==> src/rtl/hsem_lock_arb_pkg.sv <==
// Shared encodings for the HSEM lock arbiter: FSM states, request opcodes and error codes.
package hsem_lock_arb_pkg;

    typedef enum logic [1:0] {
        ST_IDLE = 2'd0,
        ST_EVAL = 2'd1,
        ST_RESP = 2'd2
    } state_e;

    localparam logic OP_LOCK   = 1'b1;
    localparam logic OP_UNLOCK = 1'b0;

    localparam logic [1:0] ERR_NONE   = 2'b00;
    localparam logic [1:0] ERR_NOTOWN = 2'b01;
    localparam logic [1:0] ERR_TMO    = 2'b10;

endpackage

==> src/rtl/hsem_rr_arb.sv <==
// Combinational round-robin picker: first active request at or above ptr_i, wrapping upward.
module hsem_rr_arb #(
    parameter int NREQ = 2,
    localparam int OW = $clog2((NREQ > 2) ? NREQ : 2)
) (
    input  logic [NREQ-1:0] req_i,
    input  logic [OW-1:0]   ptr_i,
    output logic [NREQ-1:0] gnt_o,
    output logic [OW-1:0]   gnt_idx_o
);

    logic          found_s;
    logic [OW-1:0] cand_s;

    // Scan candidates starting at the pointer; the first hit wins.
    always_comb begin
        gnt_o     = '0;
        gnt_idx_o = '0;
        found_s   = 1'b0;
        cand_s    = '0;
        for (int i = 0; i < NREQ; i++) begin
            cand_s = ((32'(ptr_i) + 32'(i)) >= 32'(NREQ)) ?
                     OW'(32'(ptr_i) + 32'(i) - 32'(NREQ)) : OW'(32'(ptr_i) + 32'(i));
            if (!found_s && req_i[cand_s]) begin
                found_s        = 1'b1;
                gnt_o[cand_s]  = 1'b1;
                gnt_idx_o      = cand_s;
            end else begin
                found_s = found_s;
            end
        end
    end

endmodule

==> src/rtl/hsem_lock_arb.sv <==
// HSEM ownership arbiter: round-robin lock/unlock service, per-semaphore owner state,
// hold-timeout forced release and per-requester error pulses.
module hsem_lock_arb
    import hsem_lock_arb_pkg::*;
#(
    parameter int NREQ   = 2,
    parameter int NSEM   = 8,
    parameter int TMO_W  = 10,
    parameter int TMO_EN = 1,
    localparam int OW = $clog2((NREQ > 2) ? NREQ : 2),
    localparam int SW = $clog2(NSEM)
) (
    input  logic                 hclk,
    input  logic                 hreset,
    input  logic [NREQ-1:0]      req_valid,
    input  logic [NREQ-1:0]      req_op,
    input  logic [NREQ*SW-1:0]   req_id,
    output logic [NREQ-1:0]      resp_valid,
    output logic                 resp_ok,
    input  logic                 clr_all,
    output logic [NSEM-1:0]      sem_locked,
    output logic [NSEM*OW-1:0]   sem_owner,
    output logic [NREQ-1:0]      err_pulse,
    output logic [1:0]           err_code
);

    state_e             state_q, state_d;
    logic [OW-1:0]      ptr_q, ptr_d, idx_q, idx_d;
    logic               op_q, op_d;
    logic [SW-1:0]      id_q, id_d;
    logic [NSEM-1:0]    locked_q, locked_d;
    logic [OW-1:0]      owner_q [NSEM];
    logic [OW-1:0]      owner_d [NSEM];
    logic [TMO_W-1:0]   cnt_q [NSEM];
    logic [TMO_W-1:0]   cnt_d [NSEM];
    logic [NREQ-1:0]    resp_valid_q, resp_valid_d, err_pulse_q, err_pulse_d;
    logic               resp_ok_q, resp_ok_d;
    logic [1:0]         err_code_q, err_code_d;

    logic [NREQ-1:0]    gnt_s;
    logic [OW-1:0]      gnt_idx_s;
    logic               sel_op_s, tmo_fire_s, id_ok_s, cur_locked_s;
    logic [SW-1:0]      sel_id_s, tmo_sem_s;
    logic [OW-1:0]      cur_owner_s;

    hsem_rr_arb #(.NREQ(NREQ)) u_rr (
        .req_i     (req_valid),
        .ptr_i     (ptr_q),
        .gnt_o     (gnt_s),
        .gnt_idx_o (gnt_idx_s)
    );

    // Lowest saturated semaphore fires; the rest stay saturated for later cycles.
    always_comb begin
        tmo_fire_s = 1'b0;
        tmo_sem_s  = '0;
        for (int s = NSEM - 1; s >= 0; s--) begin
            if ((TMO_EN != 0) && locked_q[s] && (cnt_q[s] == {TMO_W{1'b1}})) begin
                tmo_fire_s = 1'b1;
                tmo_sem_s  = SW'(s);
            end else begin
                tmo_fire_s = tmo_fire_s;
            end
        end
    end

    // Winner's op/id, and the latched target's state after this cycle's timeout release.
    always_comb begin
        sel_op_s = 1'b0;
        sel_id_s = '0;
        for (int r = 0; r < NREQ; r++) begin
            if (gnt_s[r]) begin
                sel_op_s = req_op[r];
                sel_id_s = req_id[r*SW +: SW];
            end else begin
                sel_op_s = sel_op_s;
            end
        end
        id_ok_s      = (32'(id_q) < 32'(NSEM));
        cur_locked_s = locked_q[id_q] && !(tmo_fire_s && (tmo_sem_s == id_q));
        cur_owner_s  = cur_locked_s ? owner_q[id_q] : '0;
    end

    // Next-state: clr_all overrides everything, then timeout, then the FSM step.
    always_comb begin
        state_d      = state_q;
        ptr_d        = ptr_q;
        idx_d        = idx_q;
        op_d         = op_q;
        id_d         = id_q;
        locked_d     = locked_q;
        owner_d      = owner_q;
        cnt_d        = cnt_q;
        resp_valid_d = '0;
        resp_ok_d    = 1'b0;
        err_pulse_d  = '0;
        err_code_d   = ERR_NONE;
        if (clr_all) begin
            state_d  = ST_IDLE;
            locked_d = '0;
            for (int s = 0; s < NSEM; s++) begin
                owner_d[s] = '0;
                cnt_d[s]   = '0;
            end
        end else begin
            for (int s = 0; s < NSEM; s++) begin
                if ((TMO_EN != 0) && locked_q[s] && (cnt_q[s] != {TMO_W{1'b1}})) begin
                    cnt_d[s] = cnt_q[s] + TMO_W'(1);
                end else begin
                    cnt_d[s] = cnt_q[s];
                end
            end
            if (tmo_fire_s) begin
                locked_d[tmo_sem_s]            = 1'b0;
                owner_d[tmo_sem_s]             = '0;
                cnt_d[tmo_sem_s]               = '0;
                err_pulse_d[owner_q[tmo_sem_s]] = 1'b1;
                err_code_d                     = ERR_TMO;
            end else begin
                err_code_d = ERR_NONE;
            end
            case (state_q)
                ST_IDLE: begin
                    if (|req_valid) begin
                        idx_d   = gnt_idx_s;
                        op_d    = sel_op_s;
                        id_d    = sel_id_s;
                        state_d = ST_EVAL;
                    end else begin
                        state_d = ST_IDLE;
                    end
                end
                ST_EVAL: begin
                    state_d             = ST_RESP;
                    resp_valid_d[idx_q] = 1'b1;
                    if (!id_ok_s) begin
                        resp_ok_d = 1'b0;
                    end else if (op_q == OP_LOCK) begin
                        if (!cur_locked_s) begin
                            locked_d[id_q] = 1'b1;
                            owner_d[id_q]  = idx_q;
                            cnt_d[id_q]    = '0;
                            resp_ok_d      = 1'b1;
                        end else begin
                            resp_ok_d = (cur_owner_s == idx_q);
                        end
                    end else begin
                        if (cur_locked_s && (cur_owner_s == idx_q)) begin
                            locked_d[id_q] = 1'b0;
                            owner_d[id_q]  = '0;
                            cnt_d[id_q]    = '0;
                            resp_ok_d      = 1'b1;
                        end else if (cur_locked_s) begin
                            err_pulse_d[idx_q] = 1'b1;
                            err_code_d         = tmo_fire_s ? ERR_TMO : ERR_NOTOWN;
                        end else begin
                            resp_ok_d = 1'b0;
                        end
                    end
                end
                ST_RESP: begin
                    ptr_d   = (idx_q == OW'(NREQ - 1)) ? '0 : (idx_q + OW'(1));
                    state_d = ST_IDLE;
                end
                default: begin
                    state_d = ST_IDLE;
                end
            endcase
        end
    end

    // State registers with synchronous reset.
    always_ff @(posedge hclk) begin
        if (hreset) begin
            state_q      <= ST_IDLE;
            ptr_q        <= '0;
            idx_q        <= '0;
            op_q         <= 1'b0;
            id_q         <= '0;
            locked_q     <= '0;
            resp_valid_q <= '0;
            resp_ok_q    <= 1'b0;
            err_pulse_q  <= '0;
            err_code_q   <= ERR_NONE;
            for (int s = 0; s < NSEM; s++) begin
                owner_q[s] <= '0;
                cnt_q[s]   <= '0;
            end
        end else begin
            state_q      <= state_d;
            ptr_q        <= ptr_d;
            idx_q        <= idx_d;
            op_q         <= op_d;
            id_q         <= id_d;
            locked_q     <= locked_d;
            resp_valid_q <= resp_valid_d;
            resp_ok_q    <= resp_ok_d;
            err_pulse_q  <= err_pulse_d;
            err_code_q   <= err_code_d;
            owner_q      <= owner_d;
            cnt_q        <= cnt_d;
        end
    end

    // Flatten the owner array onto the output bus.
    always_comb begin
        sem_owner = '0;
        for (int s = 0; s < NSEM; s++) begin
            sem_owner[s*OW +: OW] = owner_q[s];
        end
    end

    assign sem_locked = locked_q;
    assign resp_valid = resp_valid_q;
    assign resp_ok    = resp_ok_q;
    assign err_pulse  = err_pulse_q;
    assign err_code   = err_code_q;

endmodule
==> config.mk <==
export PLATFORM = asap7
export DESIGN_NAME = hsem_lock_arb
export DESIGN_NICKNAME = d
export VERILOG_FILES = /design/src/rtl/hsem_lock_arb_pkg.sv /design/src/rtl/hsem_rr_arb.sv /design/src/rtl/hsem_lock_arb.sv
export SDC_FILE = /design/constraint.sdc
export NUM_CORES = 1
export LEC_CHECK = 0
export BUFFER_PORTS_ARGS = -buffer_cell BUFx2_ASAP7_75t_R
export CAP_MARGIN = 20
export CORE_MARGIN = 1
export CORE_UTILIZATION = 57
export CORNER = TC
export CTS_BUF_LIST = BUFx8_ASAP7_75t_R
export DETAILED_ROUTE_END_ITERATION = 7
export GPL_TIMING_DRIVEN = 0
export PLACE_DENSITY = 0.8
export RECOVER_POWER = 25
export SKIP_LAST_GASP = 1
export SYNTH_ARGS = -nofsm -noshare
export SYNTH_HDL_FRONTEND = slang
export SYNTH_SLANG_ARGS = --single-unit
==> constraint.sdc <==
# times in ps, capacitances in fF
create_clock -name hclk -period 431 [get_ports hclk]
set_input_delay 43.1 -clock hclk [delete_from_list [all_inputs] [get_ports hclk]]
set_output_delay 43.1 -clock hclk [all_outputs]
set_load 10 [all_outputs]
; ---- Word-level counts from Yosys, hierarchy flattened
; Index checks and enable logic that the tools add are counted.
[word_totals]
reg_bits = 111
output_inout_bits = 23
[classes]
bitwise_logic = 19
addsub = 12
eq_ne = 20
n_reduce_logical = 36
magnitude_cmp = 18
mux = 113
[ops]
columns = cell, count
row1 = 2-to-1 mux 80 bit, 6
row2 = 2-to-1 mux 10 bit, 18
row3 = bitwise AND 80 bit, 2
row4 = NOT 80 bit, 2
row5 = 2-to-1 mux 8 bit, 12
row6 = adder 10 x 1 -> 10 bit (second input constant), 8
row7 = equality test 10 bit (second input constant), 8
row8 = != test 10 bit (second input constant), 8
row9 = demux 10 bit (select 3 bit), 2
row10 = 2-to-1 mux 1 bit, 38
row11 = bitwise AND 8 bit, 4
row12 = NOT 8 bit, 4
row13 = 2-to-1 mux 3 bit, 10
row14 = logical AND 1 bit, 28
row15 = 2-to-1 mux 2 bit, 14
row16 = demux 1 bit (select 3 bit), 4
row17 = binary-select mux 1 bit (select 3 bit), 3
row18 = bitwise mux 8 bit, 1
row19 = greater-or-equal comparator 4 bit (second input constant), 2
row20 = less-than comparator 1 x 2 -> 1 bit (second input constant), 4
row21 = less-than comparator 3 x 4 -> 1 bit (second input constant), 2
row22 = less-than comparator 4 x 1 -> 1 bit (second input constant), 2
row23 = NOT 3 -> 4 bit, 2
row24 = bitwise OR 8 bit, 1
row25 = other kinds (21), 33

; ---- Logic depth before layout (Yosys ltp)
; Gate-level depths: netlist of the first run.
[depth]
word_depth = 25
ltp_mapped = 12
depth_no_buf = 9

; ---- Modules after synthesis
; From an unflattened synthesis of the first run, not the netlist that was laid out.
[hier_totals]
hier_cells = 690
area_unflattened_um2 = 91.475
[modules_own_cells]
columns = mod, area_per_inst_um2, cells_per_inst, n_inst
row1 = hsem_lock_arb, 91.125, 686, 1
row2 = hsem_rr_arb, 0.350, 4, 1

; ---- Worst setup path after synthesis of the first run
; OpenSTA, ideal clock, no wires.
[synth_path]
path_kind = register to register
startpoint = register cnt_q[26] (netlist name)
endpoint = register cnt_q[42] (netlist name)
path_stages_with_launch = 12
slack_ps = -3.0
t_arrival_ps = 428.8
synth_period_minus_slack_ps = 434.0
n_path_buf = 2
path_cell_list = DFFHQNx1 -> OR5x1 -> OR3x1 -> OA211x2 -> BUFx6f -> OA21x2 -> OR4x1 -> OA31x2 -> OR4x1 -> OA211x2 -> BUFx6f -> AND4x2
[synth_between]
elab_chain_cells = 21
elab_cells_between_ends = 36
cone_classes = 2 x order compare / 3 x eq/ne / 21 x mux / 4 x bitwise / 6 x reduce/logical
[synth_lines]
columns = element, line
row1 = "start, declared", hsem_lock_arb.sv:34  ; logic [TMO_W-1:0] cnt_q [NSEM];
row2 = "start signal, assigned", hsem_lock_arb.sv:201  ; cnt_q <= cnt_d;
row3 = equality test 10 bit (*), hsem_lock_arb.sv:58  ; if ((TMO_EN != 0) && locked_q[s] && (cnt_q[s] == {TMO_W{1'b1}})) begin
row4 = logical AND 1 bit (*), hsem_lock_arb.sv:58
row5 = 2-to-1 mux 3 bit (6 in a row), hsem_lock_arb.sv:58
row6 = NOT 3 -> 4 bit (not written as such), hsem_lock_arb.sv:116  ; cnt_d[tmo_sem_s] = '0;
row7 = greater-or-equal comparator 4 bit (not written as such) / less-than comparator 4 x 1 -> 1 bit (equally long branches), hsem_lock_arb.sv:116
row8 = logical AND 1 bit (not written as such), hsem_lock_arb.sv:116
row9 = 2-to-1 mux 10 bit (not written as such), hsem_lock_arb.sv:116
row10 = demux 10 bit (select 3 bit), hsem_lock_arb.sv:116
row11 = NOT 80 bit (no source line), --
row12 = bitwise AND 80 bit (no source line), --
row13 = 2-to-1 mux 80 bit, hsem_lock_arb.sv:113  ; if (tmo_fire_s) begin
row14 = 2-to-1 mux 80 bit, hsem_lock_arb.sv:98  ; if (clr_all) begin
row15 = bitwise AND 80 bit (no source line), --
row16 = 2-to-1 mux 80 bit (on tied branches), "hsem_lock_arb.sv:148, hsem_lock_arb.sv:139"
row17 = 2-to-1 mux 80 bit, hsem_lock_arb.sv:138  ; end else if (op_q == OP_LOCK) begin
row18 = 2-to-1 mux 80 bit (*), hsem_lock_arb.sv:122  ; case (state_q)
; Mark *: on every way between the ends. The rest lies on a longest branch, timed or not. The select of a mux whose other input is x is not followed.
; A chain may end at the register's enable or synchronous reset.

; ---- Worst setup path in the final report of the first run
[layout_path]
startpoint = register cnt_q[29] (netlist name)
endpoint = register cnt_q[43] (netlist name)
; Same word-level chain as after synthesis.

==> results of run 1 <==
[final cells by class]
type	count	area [um2]
multi-input combinational	473	49.8
clock buffer	10	1.75
tap	90	2.62
timing repair buffer	87	7.22
clock inverter	6	0.423
buffer	17	1.27
sequential	111	32.4
fill	738	50.7
inverter	48	2.10
[layer usage]
layer / routed length (um) / track usage (%)
M7: 0 / 0
M6: 0 / 0
M5: 44 / 3.02
M4: 149 / 2.40
M3: 821 / 20.3
M2: 618 / 22.9
[metrics by stage]
stage                     power, mW  TNS [ps]
after global routing          0.538     -37.4
final                         0.527     -14.3
after floorplan               0.345         0
after global placement        0.350      -851
after CTS                     0.527         0
after detailed placement      0.351     -1048
[path summary, 6_finish.rpt]
kind | start | endpoint | slack, ps | cells past startpoint
hold reg to reg | sem_owner[5]$_SDFF_PP0_ | sem_owner[5]$_SDFF_PP0_ | 62 | 2
setup reg to reg | cnt_q[29]$_SDFF_PP0_ | cnt_q[43]$_SDFF_PP0_ | -3 | 9
hold / removal | req_op[1] | op_q$_SDFFE_PP0P_ | 26 | 3
setup / recovery | cnt_q[29]$_SDFF_PP0_ | cnt_q[43]$_SDFF_PP0_ | -3 | 9
[synthesized netlist by cell type]
| library cell | instances | share of area (%) |
|---|---|---|
| XNOR2x2 | 4 | 0.75 |
| AND4x2 | 5 | 0.68 |
| AO33x2 | 1 | 0.17 |
| INVx1 | 48 | 2.5 |
| AND2x2 | 57 | 5.8 |
| AND3x2 | 5 | 0.60 |
| BUFx3 | 1 | 0.10 |
| NOR3x2 | 1 | 0.34 |
| OA211x2 | 19 | 2.6 |
| AO221x1 | 2 | 0.34 |
| OA31x2 | 3 | 0.77 |
| AOI21x1 | 7 | 0.96 |
| NAND2x1 | 44 | 4.5 |
| OAI22x1 | 2 | 0.34 |
| BUFx2 | 19 | 1.6 |
| AND5x1 | 1 | 0.14 |
| OA21x2 | 20 | 2.4 |
| OAI21x1 | 31 | 4.2 |
| NOR2x1 | 22 | 2.3 |
| OR4x1 | 30 | 3.6 |
| AO31x2 | 1 | 0.27 |
| OR5x1 | 9 | 1.2 |
| AO211x2 | 1 | 0.27 |
| DFFHQNx1 | 111 | 38 |
| AO21x1 | 15 | 1.5 |
| OR2x2 | 19 | 1.9 |
| NOR3x1 | 10 | 1.9 |
| AOI22x1 | 2 | 0.34 |
| AO32x1 | 7 | 0.96 |
| AO22x1 | 6 | 0.92 |
| AND3x1 | 47 | 4.8 |
| BUFx6f | 2 | 0.34 |
| OR3x1 | 64 | 6.5 |
| XOR2x2 | 26 | 4.9 |
| AOI211x1 | 3 | 0.61 |
| AND4x1 | 8 | 0.96 |
[power by group]
part	switching, mW	leakage (nW)	internal (mW)	total (mW)
sequential	0.000721	24.3	0.305	0.306
clock	0.103	2.82	0.0841	0.188
combinational	0.0206	72.8	0.0132	0.0339
total	0.125	99.9	0.402	0.527
[logic make-up after synthesis]
kind of cell / after synthesis
simple gates: 322
flops: 111
buf+inv: 70
compound gates: 120
xor+xnor: 30
[sequential cells by signal, summed over array words and instances, names as in the netlist]
register    count
cnt_q          80
err_code        2
err_pulse       2
id_q            3
idx_q           1
op_q            1
ptr_q           1
resp_ok         1
resp_valid      2
sem_locked      8
sem_owner       8
state_q         2
[repair_timing]
action	CTS	global route
resized for setup	7	5
gates cloned	1	0
pin swaps	15	10
setup endpoints to repair	70	60
setup buffers	32	20
[worst max-delay path, stage by stage (launching register included)]
cell,delay (ps)
DFFHQNx1,58
OR5x1,53
OR3x1,36
OA211x2,51
OA21x2,30
OR4x1,37
OA31x2,37
NAND2x1,32
OA211x2,44
AND4x2,38
==> out/qor.yml, run 1 <==
run_status:
  status: "finished, violations left"
  failed_checks: "setup timing"
yosys:
  synth_comb_area_leader: "simple AND/OR/NAND/NOR gates"
  netlist_area_um2: 85.5
  synth_fp_nets: 666
  yosysWarnings: 1
  synth_fa_ha_area_share_pct: 0
  synth_compound_area_share_pct: 16.7
  synth-seq-cells: 111
  synth_cell_type_count: 36
  avgSynthCellArea_um2: 0.131
  synth-simple-area-share_pct: 35.3
  yosysSeqAreaShare_pct: 37.9
  synthXorXnorAreaFrac_pct: 5.63
  syn_inst: 653
die:
  start_util_pct: 57.7
  core_area_um2: 148
  die_y_um: 14.2
  std_cell_rows: 45
  ios: 36
  die_w_um: 14.2
  dieArea_um2: 203
clock_tree:
  cts_max_level: 3
  root_buffer: "BUFx8"
  cts_made_buffers: 9
  clk_pin_slew_ps: 20
  cts_sinks: 111
  tritoncts: "done"
  clock_latency_ps: 59
  cts.path.max_buffers: 2
  ctsHoldBuffers: 0
placement:
  gp_congestion: 0.594
  numPlacedInstances: 778
  dp_hpwl_um: 1140
  pre_cts_slack_ps: -28.1
  placed_area_um2: 90.7
  portBuffers: 35
timing:
  fmax_ghz: 2.30
  tightest_slew_ps: 86.3
  setup_viol: 7
  worst_slack_ps: -3.15
  holdWs_ps: 25.6
  finalHoldViolCount: 0
  finalMaxSlewViolations: 0
  relSlewSlack_pct: 73.0
  post-route-min-period_ps: 434
  rsz0062_at_grt: "yes"
  finalClockSkew_ps: 6.01
  fin_crit_sh_pct: 101
critical_path:
  path_class: "reg -> reg"
  cp.required_ps: 475
  path_max_fanout: 7
  cp-end-kind: "register"
  cp.arrival_ps: 478
  worst_setup_path_start_kind: "register"
final_layout:
  final_util_pct: 65.8
  drive_gt1_share_pct: 39.1
  diodes: 0
  final_area_um2: 97.6
  layoutNonFillerInstCount: 842
  layout_commonest_cell: "DFFHQNx1"
  nets: 760
  final_cell_mix: "DFFHQNx1 (111), OR3x1 (59), AND2x2 (57)"
  synthToLayoutAreaGrowth_pct: 14.1
global_routing:
  grt_pass1_wl_um: 2600
  grt-ovfl-total: 0
  grt_pass1_vias: 5656
  grt_usage_pct: 10.0
  grt_start_max_net_pins: 18
pwr:
  leakage_nw: 99.9
  vdd_drop_max_mv: 2.11
  power.density_mw_per_mm2: 5400
drt:
  ant_nets: 0
  drt-total-wl_um: 1630
  num_vias: 6367
  detail_route.vias_per_cell: 7.56
  dr.pass1.iters: 4
  wire_per_inst_um: 1.94
  drt-initial-drc-count: 132
  drcViolationCount: 0
hold_path:
  hp-class: "in -> reg"
run:
  maxCapViolations: 0
No activity file was read; power rests on OpenSTA's default activity.
==> run 2, diff against run 1 <==
--- a/config.mk
+++ b/config.mk
@@ -13,7 +13,7 @@
 export CTS_BUF_LIST = BUFx8_ASAP7_75t_R
 export DETAILED_ROUTE_END_ITERATION = 7
 export GPL_TIMING_DRIVEN = 0
-export PLACE_DENSITY = 0.8
+export PLACE_DENSITY_LB_ADDON = 0.05
 export RECOVER_POWER = 25
 export SKIP_LAST_GASP = 1
 export SYNTH_ARGS = -nofsm -noshare
==> constraint.sdc (replaced) <==
# times in ps, capacitances in fF
create_clock -name hclk -period 431 [get_ports hclk]
set_input_delay 64.65 -clock hclk [delete_from_list [all_inputs] [get_ports hclk]]
set_output_delay 64.65 -clock hclk [all_outputs]
set_load 10 [all_outputs]
==> run 2 against run 1 <==
  * The run now ends clean
  * Total power is 0.25% lower
  * First-iteration DRC count decreased by 28%
  * Final area shrank 0.79%
  * Fmax is 0.90% higher
  * Final cell count down 0.95%
  * Clock power about the same
  * Routed wire length about the same
  * Via count is 3.1% lower
  * Register-to-register slack improved by 4 ps
  * Setup slack better by 3.9 ps
==> out/qor.yml, run 2 (synthesized netlist as in run 1, its figures left out) <==
run_status:
  status: "finished, final reports clean"  # was finished, violations left
clock_tree:
  cts_max_level: 3  # unchanged
  cts_sinks: 111  # unchanged
  cts_made_buffers: 9  # unchanged
  cts.path.max_buffers: 2  # unchanged
  clk_pin_slew_ps: 21  # was 20 ps
  root_buffer: "BUFx8"  # unchanged
  ctsHoldBuffers: 0  # unchanged
  tritoncts: "done"  # unchanged
  clock_latency_ps: 58  # was 59 ps
final_layout:
  largest_reg_flops: 80  # unchanged
  top_register: "cnt_q"  # unchanged
  final_area_um2: 96.8  # was 97.6 um2
  nets: 752  # was 760
  diodes: 0  # unchanged
  fillers: 795  # was 738
  layout_commonest_cell: "DFFHQNx1"  # unchanged
  synthToLayoutAreaGrowth_pct: 13.2  # was 14.1%
  drive_gt1_share_pct: 37.9  # was 39.1%
  final_cell_mix: "DFFHQNx1 (111), OR3x1 (62), AND2x2 (57)"  # was DFFHQNx1 (111), OR3x1 (59), AND2x2 (57)
timing:
  setup_viol: 0  # was 7
  fin_crit_sh_pct: 99.8  # was 101%
  relSlewSlack_pct: 73.2  # was 73.0%
  post-route-min-period_ps: 430  # was 434 ps
  rsz0062_at_grt: "yes"  # unchanged
  finalClockSkew_ps: 5.34  # was 6.01 ps
  tightest_slew_ps: 85.8  # was 86.3 ps
  finalMaxSlewViolations: 0  # unchanged
  fmax_ghz: 2.32  # was 2.30 GHz
  finalHoldViolCount: 0  # unchanged
run:
  maxCapViolations: 0  # unchanged
global_routing:
  grt_pass1_vias: 5752  # was 5,656
  grt_pass1_wl_um: 2610  # was 2600 um
  grt-ovfl-total: 0  # unchanged
  grt_start_max_net_pins: 19  # was 18
  grt_usage_pct: 10.0  # about the same
placement:
  dp_hpwl_um: 1170  # was 1140 um
  placed_area_um2: 90.7  # unchanged
  gp_congestion: 0.587  # was 0.594
  portBuffers: 35  # unchanged
hold_path:
  min_from: "req_op[1]"  # unchanged
  worstHoldEndpoint: "op_q$_SDFFE_PP0P_"  # unchanged
  hp-class: "in -> reg"  # unchanged
  hold_depth: 3  # unchanged
die:
  dieArea_um2: 203  # unchanged
  std_cell_rows: 45  # unchanged
  core_area_um2: 148  # unchanged
  die_y_um: 14.2  # unchanged
  start_util_pct: 57.7  # unchanged
  ios: 36  # unchanged
  die_w_um: 14.2  # unchanged
drt:
  num_vias: 6172  # was 6,367
  dr.pass1.iters: 4  # unchanged
  drt-total-wl_um: 1630  # about the same
  detail_route.vias_per_cell: 7.40  # was 7.56
  drcViolationCount: 0  # unchanged
  ant_nets: 0  # unchanged
  wire_per_inst_um: 1.96  # was 1.94 um
  drt-initial-drc-count: 95  # was 132
critical_path:
  worst_setup_path_start_kind: "register"  # unchanged
  cp.arrival_ps: 475  # was 478 ps
  cp-end-kind: "register"  # unchanged
  rr_endpoint: "cnt_q[46]$_SDFF_PP0_"  # was cnt_q[43]$_SDFF_PP0_
  rrSetupSlack_ps: 0.7  # was -3 ps
  cp.required_ps: 475  # about the same
  path_class: "reg -> reg"  # unchanged
  r2r-start: "cnt_q[7]$_SDFF_PP0_"  # was cnt_q[29]$_SDFF_PP0_
  worst-r2r-cell-count: 9  # unchanged
  path_max_fanout: 7  # unchanged
pwr:
  leakage_nw: 98.2  # was 99.9 nW
  power_uw: 526  # was 527 uW
  power.density_mw_per_mm2: 5430  # was 5400 mW/mm2
  vdd_drop_max_mv: 1.88  # was 2.11 mV
==> run 2: worst max-delay path, cell delays in order (launching register included) <==
cell	delay, ps
DFFHQNx1	61
OR5x1	64
OR3x1	37
AND4x1	30
OA21x2	29
OR4x1	42
OA31x2	37
NAND2x1	32
OA211x2	44
AND4x2	38
==> run 2: timing repair <==
action / 4_1_cts / 5_1_grt
hold endpoints to repair: 0 / 0
pin swaps: 14 / 7
setup buffers: 29 / 14
gates resized for setup: 5 / 3
endpoints found under the setup margin: 69 / 60
cloned: 1 / 0
==> run 2: power breakdown <==
| part | internal (mW) | switching, mW | total, mW |
|---|---|---|---|
| sequential | 0.305 | 0.000727 | 0.306 |
| clock | 0.0789 | 0.108 | 0.187 |
| combinational | 0.0131 | 0.0205 | 0.0337 |
==> run 2: layer usage <==
layer	vias to the layer above	wire length [um]	GRT usage (%)	part of all wire [%]
M1	2485	-	-	-
M2	3306	638	23.0	39
M4	39	149	2.94	9.1
M6	0	0	0	0
M7	-	0	0	0
M3	342	800	19.8	49
M5	0	44	3.16	2.7
==> run 2: layout make-up <==
type,instances,area [um2],share of cell area [%]
repair buffers,78,6.49,6.70
well taps,90,2.62,2.71
clock buffers,9,1.57,1.63
multi-input cells,473,49.7,51.4
flip-flops and latches,111,32.4,33.4
plain buffers,18,1.34,1.39
clock inverters,7,0.583,0.603
inverters,48,2.10,2.17
==> run 2: metrics by stage <==
step           setup TNS, ps  utilization, %  worst slack (ps)  cells  hold WS [ps]
6_report                   0            65.3             0.729    834          46.7
5_1_grt                -38.9            65.3             -5.44    834          45.4
4_1_cts                -5.35            64.5             -1.52    823          45.7
3_5_place_dp           -1119            61.1             -29.2    778          61.9
3_3_place_gp           -1069            61.1             -28.3    778          62.4
2_1_floorplan              0               -              1.13    653          60.4
==> run 2: worst max path at each step <==
stage	to	start	slack, ps	cells after the start
finish	cnt_q[46]$_SDFF_PP0_	cnt_q[7]$_SDFF_PP0_	0.7	9
global route	cnt_q[44]$_SDFF_PP0_	cnt_q[76]$_SDFF_PP0_	-5	9
CTS	cnt_q[40]$_SDFF_PP0_	cnt_q[75]$_SDFF_PP0_	-2	9
detailed placement	cnt_q[42]$_SDFF_PP0_	cnt_q[70]$_SDFF_PP0_	-29	10
global placement	cnt_q[42]$_SDFF_PP0_	cnt_q[70]$_SDFF_PP0_	-28	10
floorplan	cnt_q[42]$_SDFF_PP0_	cnt_q[35]$_SDFF_PP0_	1	11
